[config.mk]
export PLATFORM = asap7
export DESIGN_NAME = tx_frame_buffer_flat
export DESIGN_NICKNAME = d
export VERILOG_FILES = /design/src/rtl/tx_frame_buffer_if.sv /design/src/rtl/tx_frame_buffer.sv /design/src/flat_wrapper.sv
export SDC_FILE = /design/constraint.sdc
export NUM_CORES = 1
export LEC_CHECK = 0
export BUFFER_PORTS_ARGS = -buffer_cell BUFx2_ASAP7_75t_R
export CAP_MARGIN = 30
export CORE_MARGIN = 1.5
export CORE_UTILIZATION = 50
export CORNER = TC
export DETAILED_ROUTE_END_ITERATION = 10
export PLACE_DENSITY = 0.7
export REMOVE_ABC_BUFFERS = 1
export SLEW_MARGIN = 20
export SYNTH_ARGS = -nofsm -noshare
export SYNTH_HDL_FRONTEND = slang
export SYNTH_SLANG_ARGS = --single-unit
export TNS_END_PERCENT = 50
[constraint.sdc]
# times in ps, capacitances in fF
create_clock -name clk -period 460 [get_ports clk]
set_input_delay 23 -clock clk [delete_from_list [all_inputs] [get_ports clk]]
set_output_delay 23 -clock clk [all_outputs]
set_load 3 [all_outputs]
[src/rtl/tx_frame_buffer_if.sv]
// Purpose:      host/transmitter bundle for the tx frame buffer (write port, send command, tx handshake, status).
// Latency:      none, wiring only.
// Backpressure: the transmitter paces the stream with tx_start/tx_done; the host waits on busy.
//
// Ports carried:
//   wr, address, w_data   host byte write into a buffer slot
//   send, length          frame start command and byte count
//   tx_data, tx_start     byte and latch strobe toward the UART transmitter
//   tx_done               transmitter finished the current byte
//   busy, done            frame in progress / end-of-frame pulse
interface tx_frame_buffer_if #(
  parameter int DATA_W = 8,
  parameter int ADDR_W = 3
);
  logic              wr;
  logic [ADDR_W-1:0] address;
  logic [DATA_W-1:0] w_data;
  logic              send;
  logic [ADDR_W-1:0] length;
  logic              tx_done;
  logic [DATA_W-1:0] tx_data;
  logic              tx_start;
  logic              busy;
  logic              done;

  // Host/transmitter side.
  modport master (
    output wr, address, w_data, send, length, tx_done,
    input  tx_data, tx_start, busy, done
  );

  // Frame buffer side.
  modport slave (
    input  wr, address, w_data, send, length, tx_done,
    output tx_data, tx_start, busy, done
  );
endinterface

[src/rtl/tx_frame_buffer.sv]
// Purpose:      UART transmit frame buffer; host fills slots by address, send streams bytes 0..len-1.
// Latency:      send at edge N -> tx_start/tx_data after N+1; tx_done at edge M -> next tx_start after M+1.
// Backpressure: one byte in flight; the next byte loads only after tx_done. wr/send ignored while busy.
//
// Ports:
//   clk, rst_n   clock, asynchronous active-low reset (also clears every slot)
//   bus (slave)  wr/address/w_data, send/length, tx_done in; tx_data/tx_start/busy/done out
module tx_frame_buffer #(
  parameter int DEPTH  = 5,
  parameter int DATA_W = 8,
  parameter int ADDR_W = 3   // 2**ADDR_W must exceed DEPTH
) (
  input  logic              clk,
  input  logic              rst_n,
  tx_frame_buffer_if.slave  bus
);

  localparam logic [ADDR_W-1:0] DEPTH_A = ADDR_W'(DEPTH);

  typedef enum logic [1:0] {
    S_IDLE = 2'd0,
    S_LOAD = 2'd1,
    S_WAIT = 2'd2,
    S_FIN  = 2'd3
  } state_t;

  state_t            state;
  state_t            state_nxt;

  logic [DATA_W-1:0] buffer [DEPTH];
  logic [ADDR_W-1:0] rd_ptr;
  logic [ADDR_W-1:0] len;
  logic [DATA_W-1:0] tx_data_q;
  logic              tx_start_q;
  logic              busy_q;
  logic              done_q;

  logic              last_byte;
  logic              accept;
  logic              wr_en;
  logic              load_en;
  logic              adv_en;
  logic              fin_en;

  // len is never 0 while a frame is active, so len-1 cannot underflow here.
  assign last_byte = (rd_ptr == (len - ADDR_W'(1)));

  // State register
  always_ff @(posedge clk or negedge rst_n) begin
    if (!rst_n) begin
      state <= S_IDLE;
    end else begin
      state <= state_nxt;
    end
  end

  // Next-state logic
  always_comb begin
    state_nxt = state;
    case (state)
      S_IDLE: if (bus.send && (bus.length != '0)) state_nxt = S_LOAD;
      S_LOAD: state_nxt = S_WAIT;
      S_WAIT: if (bus.tx_done) state_nxt = last_byte ? S_FIN : S_LOAD;
      S_FIN:  state_nxt = S_IDLE;
      default: state_nxt = S_IDLE;
    endcase
  end

  // Output/control decode
  always_comb begin
    accept  = 1'b0;
    wr_en   = 1'b0;
    load_en = 1'b0;
    adv_en  = 1'b0;
    fin_en  = 1'b0;
    case (state)
      S_IDLE: begin
        accept = bus.send && (bus.length != '0);
        wr_en  = bus.wr && (bus.address < DEPTH_A);
      end
      S_LOAD: load_en = 1'b1;
      S_WAIT: adv_en  = bus.tx_done && !last_byte;
      S_FIN:  fin_en  = 1'b1;
      default: ;
    endcase
  end

  // Datapath and registered outputs
  always_ff @(posedge clk or negedge rst_n) begin
    if (!rst_n) begin
      rd_ptr     <= '0;
      len        <= '0;
      tx_data_q  <= '0;
      tx_start_q <= 1'b0;
      busy_q     <= 1'b0;
      done_q     <= 1'b0;
      for (int i = 0; i < DEPTH; i++) begin
        buffer[i] <= '0;
      end
    end else begin
      // Single-cycle strobes: high only for the cycle after LOAD / FIN.
      tx_start_q <= load_en;
      done_q     <= fin_en;

      // A write coinciding with an accepted send lands before the LOAD read.
      if (wr_en) begin
        buffer[bus.address] <= bus.w_data;
      end

      if (accept) begin
        len    <= (bus.length > DEPTH_A) ? DEPTH_A : bus.length;
        rd_ptr <= '0;
        busy_q <= 1'b1;
      end

      if (load_en) begin
        tx_data_q <= buffer[rd_ptr];
      end

      if (adv_en) begin
        rd_ptr <= rd_ptr + ADDR_W'(1);
      end

      if (fin_en) begin
        busy_q <= 1'b0;
        rd_ptr <= '0;
      end
    end
  end

  assign bus.tx_data  = tx_data_q;
  assign bus.tx_start = tx_start_q;
  assign bus.busy     = busy_q;
  assign bus.done     = done_q;

endmodule

[src/flat_wrapper.sv]
// flat-port wrapper written by rule: the top's interface ports become plain ports
module tx_frame_buffer_flat 
#(
  parameter int DEPTH  = 5,
  parameter int DATA_W = 8,
  parameter int ADDR_W = 3                                 
)
  (clk, rst_n, bus_wr, bus_address, bus_w_data, bus_send, bus_length, bus_tx_done, bus_tx_data, bus_tx_start, bus_busy, bus_done);
  tx_frame_buffer_if #(.DATA_W(DATA_W), .ADDR_W(ADDR_W)) bus_i ();
  input  logic clk;
  input  logic rst_n;
  input wire logic [$bits(bus_i.wr)-1:0] bus_wr;
  input wire logic [$bits(bus_i.address)-1:0] bus_address;
  input wire logic [$bits(bus_i.w_data)-1:0] bus_w_data;
  input wire logic [$bits(bus_i.send)-1:0] bus_send;
  input wire logic [$bits(bus_i.length)-1:0] bus_length;
  input wire logic [$bits(bus_i.tx_done)-1:0] bus_tx_done;
  output wire logic [$bits(bus_i.tx_data)-1:0] bus_tx_data;
  output wire logic [$bits(bus_i.tx_start)-1:0] bus_tx_start;
  output wire logic [$bits(bus_i.busy)-1:0] bus_busy;
  output wire logic [$bits(bus_i.done)-1:0] bus_done;
  assign bus_i.wr = bus_wr;
  assign bus_i.address = bus_address;
  assign bus_i.w_data = bus_w_data;
  assign bus_i.send = bus_send;
  assign bus_i.length = bus_length;
  assign bus_i.tx_done = bus_tx_done;
  assign bus_tx_data = bus_i.tx_data;
  assign bus_tx_start = bus_i.tx_start;
  assign bus_busy = bus_i.busy;
  assign bus_done = bus_i.done;
  tx_frame_buffer #(.DEPTH(DEPTH), .DATA_W(DATA_W), .ADDR_W(ADDR_W)) u_core (.clk(clk), .rst_n(rst_n), .bus(bus_i));
endmodule
## Yosys cells after proc, flatten, opt, wreduce, memory -nomap -nowiden

Cells that the tools add are included.

- Eq/ne operators: 6
- Magnitude comparators: 5
- Reductions and logical operators: 10
- Add/sub/neg operators: 2
- Multiplexer cells: 21
- Bitwise gates (word level): 2

Operators by type and width:

| kind | count |
|---|---|
| bitwise mux 40 bit | 1 |
| binary-select mux 8 bit (select 3 bit) | 1 |
| demux 8 bit (select 3 bit) | 1 |
| two-way mux 8 bit | 3 |
| two-way mux 3 bit | 4 |
| >= comparator 4 bit (second input constant) | 2 |
| NOT 3 -> 4 bit | 2 |
| case mux 2 bit (4 select lines) | 1 |
| two-way mux 1 bit | 7 |
| two-way mux 2 bit | 3 |
| nonzero test 3 bit | 2 |
| equality test 2 bit (second input constant) | 2 |
| logical AND 1 bit | 4 |
| less-than comparator 4 x 1 -> 1 bit (second input constant) | 1 |
| adder 3 x 1 -> 3 bit (second input constant) | 1 |
| equality test 3 bit | 1 |
| > comparator 3 bit (second input constant) | 1 |
| less-than comparator 3 bit (second input constant) | 1 |
| subtractor 3 x 1 -> 3 bit (second input constant) | 1 |
| equality test 2 x 1 -> 1 bit (second input constant) | 1 |
| logical NOT 2 bit | 1 |
| inequality test 2 x 1 -> 1 bit (second input constant) | 1 |
| inequality test 2 bit (second input constant) | 1 |
| AND reduction 2 bit | 1 |
| other kinds (2) | 2 |

- Output and inout port bits: 11
- Word-level logic and storage cells: 58
- Bits of input ports: 19
- Register bits after elaboration: 59

## Logic depth before layout (Yosys ltp)

Gate-level depths: netlist (run 1).

- Word-level depth: 7
- Mapped depth: 7
- Mapped depth without buffers: 5

## Worst setup path before layout (run 1)

No wires, ideal clock.

- Path kind: flip-flop to flip-flop
- From: register u_core.state[0]
- To: register u_core.buffer[13] (netlist bit)
- Buffers on the path: 2
- Library setup time: 18.8 ps
- Clock period less this slack: 261.3 ps
- Data required time: 441.2 ps
- Arrival: 242.5 ps
- Slack: 198.7 ps
- Cell stages (with the launch flop): 8
- Path through: DFFASRHQNx1 -> INVx3 -> OR4x2 -> OR3x1 -> BUFx6f -> BUFx12f -> NAND2x1 -> OA21x2

- Cells in the longest elaborated chain, start to end: 2

RTL lines:

| item | line | RTL |
|---|---|---|
| start, declared | tx_frame_buffer.sv:27 | `state_t state;` |
| start signal, assigned | tx_frame_buffer.sv:53 | `state <= state_nxt;` |
| logical NOT 2 bit | tx_frame_buffer.sv:76 | `case (state)` |
| two-way mux 1 bit | tx_frame_buffer.sv:76 |  |
| end signal, assigned by index | tx_frame_buffer.sv:107 | `buffer[bus.address] <= bus.w_data;` |
| end, declared | tx_frame_buffer.sv:30 | `logic [DATA_W-1:0] buffer [DEPTH];` |

No other way between the ends.
A chain may end at the register's enable or synchronous reset.

## Worst setup path after layout (run 1)

- From: register u_core.state[0]
- To: register u_core.buffer[27] (netlist bit)

Same word-level chain as after synthesis.

==> results_dict.tcl, run 1 <==
set metrics [dict create \
    track_usage_pct 6.567 \
    ant_nets 0 \
    die_x_um 12.52 \
    drv_slew 0 \
    first_global_vias 2812 \
    synth.most_common_cell "DFFASRHQNx1" \
    worstSetupEndpointType "flop" \
    yosysSeqAreaShare_pct 49.34 \
    die_height_um 12.52 \
    powerDensity_nw_per_um2 13910 \
    synth_common_cells "59 x DFFASRHQNx1, 41 x NAND2x1, 35 x AO21x1, 33 x OA21x2, 29 x INVx1" \
    drcViolationCount 0 \
    final.period_utilization_pct 69.00 \
    cts_tree "built" \
    area_delta_synth_final_pct 16.63 \
    ys_warn_count 1 \
    grt-ovfl-total 0 \
    max-cap-violations 0 \
    wl_m2_um 307 \
    synth_ff_type "DFFASRHQNx1" \
    diodes 0 \
    dr.first_iter.drc_count 35 \
    power_uw 735.6 \
    worst_slew_pin_slew_ps 159.0 \
    drive_gt1_share_pct 33.33 \
    die_area_um2 156.8 \
    rows 34 \
    stdcell_area_um2 52.87 \
    final-hold-violation-count 0 \
    first_pass_iters 4 \
    start_util_pct 51.95 \
    netlist_area_um2 45.33 \
    relSlewSlack_pct 50.30 \
    synth.largest_area_cell "DFFASRHQNx1" \
    grt.busiest_layer "M2" \
    synth.area.top_cells "DFFASRHQNx1 49%, NAND2x1 7.9%, OA21x2 7.4%" \
    wl_m3_um 387 \
    cts.sinks 59 \
    hpwl_um 528.4 \
    clockBufferDepth 2 \
    synthCells 308 \
    grt_setup_unrepaired "no" \
    route.m4.wl_um 77 \
    port_buffers 29 \
    finalWorstSetupSlack_ps 142.6 \
    htreeDepth 3 \
    period_needed_ps 317.4 \
    grt_max_degree 37 \
    path_max_fanout 16 \
    synth_top_area_share_pct 49.34 \
    wl_per_cell_um 1.660 \
    cts_setup_buffers 0 \
    grt_pass1_wl_um 1297 \
    p_leak_uw 0.03343 \
    startpoint_type "flop" \
    synth_seq_cells 59 \
    clock_latency_ps 62 \
    async_flop_share_pct 100.0 \
    cts-root-buf "BUFx2" \
    postPlaceCellArea_um2 49.69 \
    vias 2970 \
    tns_ps 0 \
    m2_usage_pct 14.52 \
    setup_viol 0 \
    min_path_type "in2async" \
    fmax_mhz 3151 \
    wirelength_um 805 \
    boundaryPins 30 \
    cts_buffers 9 \
    holdWs_ps 3.209 \
    core_region_area_um2 87.25 \
    dpl_worst_slack_ps 154.0 \
    fin_skew_ps 6.461 \
    routabilityCongestion 0.5168 \
    critPathArrivalTime_ps 359 \
    required_ps 501 \
    vdd_drop_max_mv 3.649 \
    setup.worst_path.class "reg2reg" \
    clkTransAtPathRegs_ps 32 \
    avgViaCountPerCell 6.124 \
    ys_types 31 \
    avgSynthCellArea_um2 0.1472 \
    grt_util_m3_pct 13.13 \
    status "finished, final reports clean" \
    nets 432 \
    grt_util_m4_pct 1.840 \
]
report_power, final:
group | leakage, uW | switching [uW] | internal [uW]
Combinational | 0.0210 | 149 | 177
Sequential | 0.0108 | 53.6 | 255
Clock | 0.00161 | 52.4 | 48.0
Total | 0.0334 | 256 | 480
layout make-up:
class                      count  area (um2)
clock buffer                  14       1.356
clock inverter                 1     0.07290
fill                         501       34.38
inverter                      31       1.400
multi-input combinational    197       18.98
sequential                    59       22.37
tap                           68       1.983
tie                           59       2.581
timing repair buffer          56       4.126
path summary, 6_finish.rpt:
check                                     start                end  slack, ps  cells past startpoint
worst max-delay path            u_core.state[0]  u_core.buffer[27]        143                      5
worst min-delay path                      rst_n  u_core.buffer[34]          3                      2
worst max register to register  u_core.state[0]  u_core.buffer[27]        143                      5
worst min register to register    u_core.len[1]      u_core.len[1]         65                      1
max in group asynchronous                 rst_n   u_core.rd_ptr[2]        343                      3
min in group clk                  bus_length[2]      u_core.len[2]          6                      3
worst max-delay path: stages, from the launching register on:
cell         delay, ps
DFFASRHQNx1         83
INVx3               17
OR4x2               50
OR3x1               86
NAND2x1             31
OA21x2              26
flip-flops by register name (all words and copies together), names as in the netlist:
signal and cells:
u_core.buffer 40, u_core.bus.tx_data 8, u_core.len 3, u_core.rd_ptr 3
u_core.state 2, u_core.bus.busy 1, u_core.bus.done 1, u_core.bus.tx_start 1
metrics by stage:
step                      instances  util, %
after global routing            485    60.59
after CTS                       477    59.93
after detailed placement        446    56.95
final                           485    60.59
after floorplan                 346        -
after global placement          446    56.95
what timing repair did:
action                                  in CTS  in global routing
gates resized for setup                      0                  0
endpoints found under the hold margin       79                 26
endpoints found under the setup margin       0                  0
hold buffers                                16                  8
layer usage:
layer	vias up	part of all wire, %
M7	-	0
M6	0	0
M5	0	4.0
M4	29	9.6
M3	148	48
M2	1632	38
M1	1161	-
logic make-up after synthesis:
group	after synthesis	synth area share, %
buffers and inverters	51	8.684
and+or+nand+nor	101	19.68
DFF	59	49.34
other	1	0.09649
xor gates and xnor gates	3	1.061
AOI/OAI and AO/OA	93	21.13
cells in the final DEF, fill, tap and decap left out, drive strengths merged, types with 3 or more instances in the layout:
master	instances
BUF	70
AND2	14
DFFASRHQN	59
AND3	12
INV	32
OA211	9
OA21	33
NOR2	20
OR2	3
TIEHI	59
NAND2	41
AOI21	9
OR3	7
AO21	35
(Power assumes the default switching activity.)
==> run 2: changes to the inputs <==
- clock period: 460 -> 310 ps (I/O delays scaled with it)
==> run 2 against run 1 <==
Compared with the run above: register-to-register slack worse by 120 ps; sequential share of layout area down 1.6 points; critical path type unchanged; die area unchanged; maximum frequency grew 12%; count of clock-buffer cells in the layout did not move; critical path depth up 1; design area rose by 3.9%; cell count up 3.7%; setup slack worse by 120 ps; largest power group unchanged; clock skew is 1.0 ps lower; global-route usage rose by 0.18 points; highest routed layer unchanged.
==> results_dict.tcl, run 2 (synthesized netlist as in run 1, its figures left out) <==
set metrics [dict create \
    reg2reg_depth 6 \
    tns_ps 0 \
    power.share.clock_pct 15.0 \
    avgViaCountPerCell 6.070 \
    final-hold-violation-count 0 \
    die_x_um 12.52 \
    layoutNonFillerInstCount 503 \
    post-route-util_pct 62.93 \
    diodes 0 \
    rr_endpoint "u_core.buffer[37]" \
    setup_viol 0 \
    routabilityCongestion 0.5411 \
    die_area_um2 156.8 \
    htreeDepth 3 \
    critPathCapture "u_core.buffer[37]" \
    rows 34 \
    worstSetupEndpointType "flop" \
    clockBufferDepth 2 \
    final.period_utilization_pct 91.19 \
    postPlaceCellArea_um2 50.45 \
    area_delta_synth_final_pct 21.13 \
    layout_commonest_cell "BUFx2" \
    wl_m3_um 398 \
    required_ps 354 \
    power_frac_seq_pct 41.0 \
    grt_setup_unrepaired "no" \
    drive_gt1_share_pct 36.09 \
    cts_buffers 9 \
    grt-ovfl-total 0 \
    clkTransAtPathRegs_ps 31 \
    p_sw_share_pct 34.56 \
    start_util_pct 51.95 \
    nets 449 \
    first_global_vias 2889 \
    cts-root-buf "BUFx2" \
    path_max_fanout 16 \
    timing.rr.start "u_core.state[0]" \
    cts_tree "built" \
    wirelength_um 808 \
    die_height_um 12.52 \
    p_leak_uw 0.03690 \
    combPwrFrac_pct 44.1 \
    clock_latency_ps 62 \
    core_region_area_um2 87.25 \
    vdd_drop_max_mv 5.182 \
    wl_per_cell_um 1.606 \
    drv_slew 0 \
    top_register "u_core.buffer" \
    ant_nets 0 \
    drcViolationCount 0 \
    hpwl_um 553.7 \
    first_pass_iters 3 \
    p_int_uw 735.2 \
    route.m4.wl_um 69 \
    switching_power_uw 388.2 \
    cts_setup_buffers 0 \
    vias 3053 \
    grt_pass1_wl_um 1346 \
    fmax_mhz 3537 \
    startpoint_type "flop" \
    fin_skew_ps 5.414 \
    crit_path_start "u_core.state[0]" \
    layout_common_cells "70 x BUFx2, 59 x DFFASRHQNx1, 59 x TIEHIx1, 41 x NAND2x1, 35 x AO21x1" \
    stdcell_area_um2 54.91 \
    port_buffers 29 \
    r2r_slack_ps 27 \
    period_needed_ps 282.7 \
    place_inst 454 \
    cts.sinks 59 \
    status "finished, final reports clean" \
    setup.worst_path.class "reg2reg" \
    track_usage_pct 6.748 \
    relSlewSlack_pct 72.43 \
    power_uw 1123 \
    worst_slew_pin_slew_ps 88.22 \
    critPathArrivalTime_ps 326 \
    max-cap-violations 0 \
    grt_max_degree 60 \
    min_path_type "in2async" \
    powerDensity_nw_per_um2 20460 \
    boundaryPins 30 \
    wl_m2_um 314 \
    largest_reg_flops 40 \
    dr.first_iter.drc_count 82 \
]
[run 2: cell types whose count changed in the layout (fill, tap and decap cells not counted), moves of 2 or more]
| cell | delta |
|---|---|
| BUFx3 | +7 |
| BUFx12f | +2 |
| BUFx2 | +6 |
| BUFx10 | +2 |
[run 2: worst min-delay path by stage]
stage,end,slack [ps],cells past startpoint
after floorplan,u_core.buffer[0],-6,0
after global placement,u_core.len[2],47,2
after detailed placement,u_core.len[2],48,2
after CTS,u_core.buffer[0],0.3,5
after global routing,u_core.buffer[0],3,5
final,u_core.buffer[0],6,5
[run 2: metal layers]
layer / part of all wire [%] / vias up / track usage, %
M7: 0 / - / 0
M6: 0 / 0 / 0
M5: 3.1 / 0 / 2.400
M4: 8.5 / 29 / 2.125
M3: 49 / 128 / 13.49
M2: 39 / 1700 / 15.07
M1: - / 1196 / -
[run 2: cell type report]
cell class | count | area, um2
Inverter | 31 | 1.400
Timing Repair Buffer | 73 | 5.919
Tap cell | 68 | 1.983
Sequential cell | 59 | 22.37
Tie cell | 59 | 2.581
Clock inverter | 2 | 0.1604
Fill cell | 481 | 32.34
Multi-Input combinational cell | 197 | 18.98
Clock buffer | 14 | 1.516
[run 2: worst max-delay path, cell delays in order (launching register included)]
cell and delay, ps:
DFFASRHQNx1 83, INVx3 17, OR4x2 50, OR3x1 32, BUFx3 32, NAND2x1 18
OA21x2 24
[run 2: what timing repair did]
item | in CTS | in global routing
hold buffers | 25 | 6
hold endpoints to repair | 44 | 22
gates resized for setup | 0 | 0
setup endpoints to repair | 0 | 0
[run 2: power by group through the flow]
stage,logic [uW],clock network [uW],registers (uW)
floorplan,394,0,468
global placement,477,0,468
detailed placement,482,0,468
CTS,492,170,461
global route,523,177,468
finish,495,168,460
[run 2: through the flow]
stage / hold slack (ps) / setup slack, ps
2_1_floorplan: -5.663 / -15.46
3_3_place_gp: 47.39 / 42.16
3_5_place_dp: 47.97 / 39.17
4_1_cts: 0.2794 / 31.45
5_1_grt: 3.341 / 17.75
6_report: 6.185 / 27.31
==> run 3: changes to the inputs <==
- CELL_PAD_IN_SITES_DETAIL_PLACEMENT: default -> 1
- CELL_PAD_IN_SITES_GLOBAL_PLACEMENT: default -> 2
- CORE_UTILIZATION: 50 -> 41
- CTS_CLUSTER_SIZE: default -> 30
- PLACE_DENSITY: 0.7 -> 0.8
==> run 3 against run 2 <==
Compared with the run above: cell count increased by 1.6%; clock skew increased by 0.65 ps; combinational power about the same; count of clock-buffer cells in the layout decreased by 3; register-to-register slack about the same; flip-flop and latch count unchanged; sequential share of layout area increased by 0.25 points; core utilization decreased by 12 points; hold slack improved by 0.79 ps; first-iteration DRC count decreased by 21%.
==> results_dict.tcl, run 3 (synthesized netlist as in run 1, its figures left out) <==
set metrics [dict create \
    vias 3078 \
    port_buffers 29 \
    wirelength_um 921 \
    fin_skew_ps 6.062 \
    path_max_fanout 16 \
    final-hold-violation-count 0 \
    layout_commonest_cell "BUFx2" \
    drcViolationCount 0 \
    dpl_worst_slack_ps 37.14 \
    routabilityCongestion 0.5163 \
    critPathArrivalTime_ps 329 \
    period_needed_ps 283.4 \
    place_inst 464 \
    power.share.clock_pct 13.7 \
    multi_input_area_um2 18.98 \
    seqCellArea_um2 22.37 \
    wl_m2_um 388 \
    p_sw_share_pct 36.00 \
    start_util_pct 42.17 \
    p_int_uw 708.5 \
    grt_max_degree 34 \
    setup.worst_path.class "reg2reg" \
    area_delta_synth_final_pct 20.39 \
    hpwl_um 615.6 \
    worstHoldStart "bus_w_data[5]" \
    wl_per_cell_um 1.802 \
    die_x_um 13.51 \
    holdPathEnd "u_core.buffer[37]" \
    cts_setup_buffers 0 \
    largest_reg_flops 40 \
    stdcell_area_um2 54.57 \
    cts_tree "built" \
    worstSetupEndpointType "flop" \
    first_pass_iters 3 \
    finalWorstSetupSlack_ps 26.58 \
    diodes 0 \
    min_path_type "in2reg" \
    fillers 759 \
    clockBufferDepth 2 \
    switching_power_uw 398.5 \
    vdd_drop_max_mv 6.920 \
    first_global_vias 3055 \
    max-cap-violations 0 \
    avgViaCountPerCell 6.023 \
    tns_ps 0 \
    post-route-util_pct 50.77 \
    rows 38 \
    worst_slew_pin_slew_ps 121.2 \
    nets 449 \
    setup_viol 0 \
    clock_latency_ps 64 \
    r2r_slack_ps 27 \
    required_ps 356 \
    drive_gt1_share_pct 36.09 \
    layout_common_cells "69 x BUFx2, 59 x DFFASRHQNx1, 59 x TIEHIx1, 41 x NAND2x1, 35 x AO21x1" \
    power_frac_seq_pct 41.5 \
    dr.first_iter.drc_count 65 \
    die_area_um2 182.6 \
    route.m4.wl_um 62 \
    cts.sinks 59 \
    timing.rr.start "u_core.state[1]" \
    cts_buffers 9 \
    wl_m3_um 440 \
    postPlaceCellArea_um2 50.86 \
    reg2reg_depth 6 \
    rr_endpoint "u_core.buffer[13]" \
    combPwrFrac_pct 44.8 \
    track_usage_pct 6.522 \
    core_region_area_um2 107.5 \
    layoutNonFillerInstCount 511 \
    ant_nets 0 \
    fmax_mhz 3528 \
    clkTransAtPathRegs_ps 35 \
    die_height_um 13.51 \
    grt_pass1_wl_um 1496 \
    whs_path_depth 4 \
    grt-ovfl-total 0 \
    status "finished, final reports clean" \
    grt_setup_unrepaired "no" \
    p_leak_uw 0.03592 \
    boundaryPins 30 \
    powerDensity_nw_per_um2 20290 \
    drv_slew 0 \
    startpoint_type "flop" \
    top_register "u_core.buffer" \
    cts-root-buf "BUFx2" \
    cts_resized 0 \
    relSlewSlack_pct 62.12 \
    final.period_utilization_pct 91.42 \
    htreeDepth 3 \
]
[run 3: area by class of cell]
type	instances	area share, %
Clock buffer	11	1.897
Clock inverter	5	0.7748
Inverter	31	2.565
Multi-Input combinational cell	197	34.79
Sequential cell	59	40.98
Tap cell	76	4.061
Tie cell	59	4.729
Timing Repair Buffer	73	10.21
[run 3: worst max-delay path by stage]
stage                                 from  slack, ps  depth (start not counted)                 to
final                      u_core.state[1]         27                          6  u_core.buffer[13]
after global routing       u_core.state[1]         19                          6  u_core.buffer[13]
after CTS                  u_core.state[1]         29                          6  u_core.buffer[13]
after detailed placement   u_core.state[1]         37                          6  u_core.buffer[20]
after global placement     u_core.state[0]         42                          6  u_core.buffer[14]
after floorplan           u_core.rd_ptr[1]        -15                          5   u_core.rd_ptr[1]
[run 3: power by group through the flow]
stage | Combinational (uW) | Clock (uW) | Sequential [uW]
2_1_floorplan | 394 | 0 | 468
3_3_place_gp | 482 | 0 | 467
3_5_place_dp | 486 | 0 | 468
4_1_cts | 498 | 155 | 460
5_1_grt | 525 | 162 | 467
6_report | 496 | 152 | 459
[run 3: per-layer routing]
metal  part of all wire (%)  global-route usage (%)  vias to the layer above
M4                      6.7                   2.143                       27
M5                      3.3                   2.179                        0
M6                        0                       0                        0
M1                        -                       -                     1196
M7                        0                       0                        -
M2                       42                   14.74                     1743
M3                       48                   12.90                      112
[run 3: through the flow]
stage          hold slack (ps)  total power, uW
5_1_grt                 0.1451             1154
4_1_cts                  2.646             1113
6_report                 6.973             1107
3_5_place_dp             41.26            954.3
2_1_floorplan           -5.663            862.2
3_3_place_gp             41.42            949.2
[run 3: what timing repair did]
item                       in CTS  in global routing
hold endpoints to repair       71                  2
hold buffers                   30                  1
setup endpoints to repair       0                  0
[run 3: worst max-delay path, cell delays in order (launching register included)]
cell and delay [ps]:
DFFASRHQNx1 86, INVx2 17, OR4x2 48, OR3x1 32, BUFx3 35, NAND2x1 20, OA21x2 24
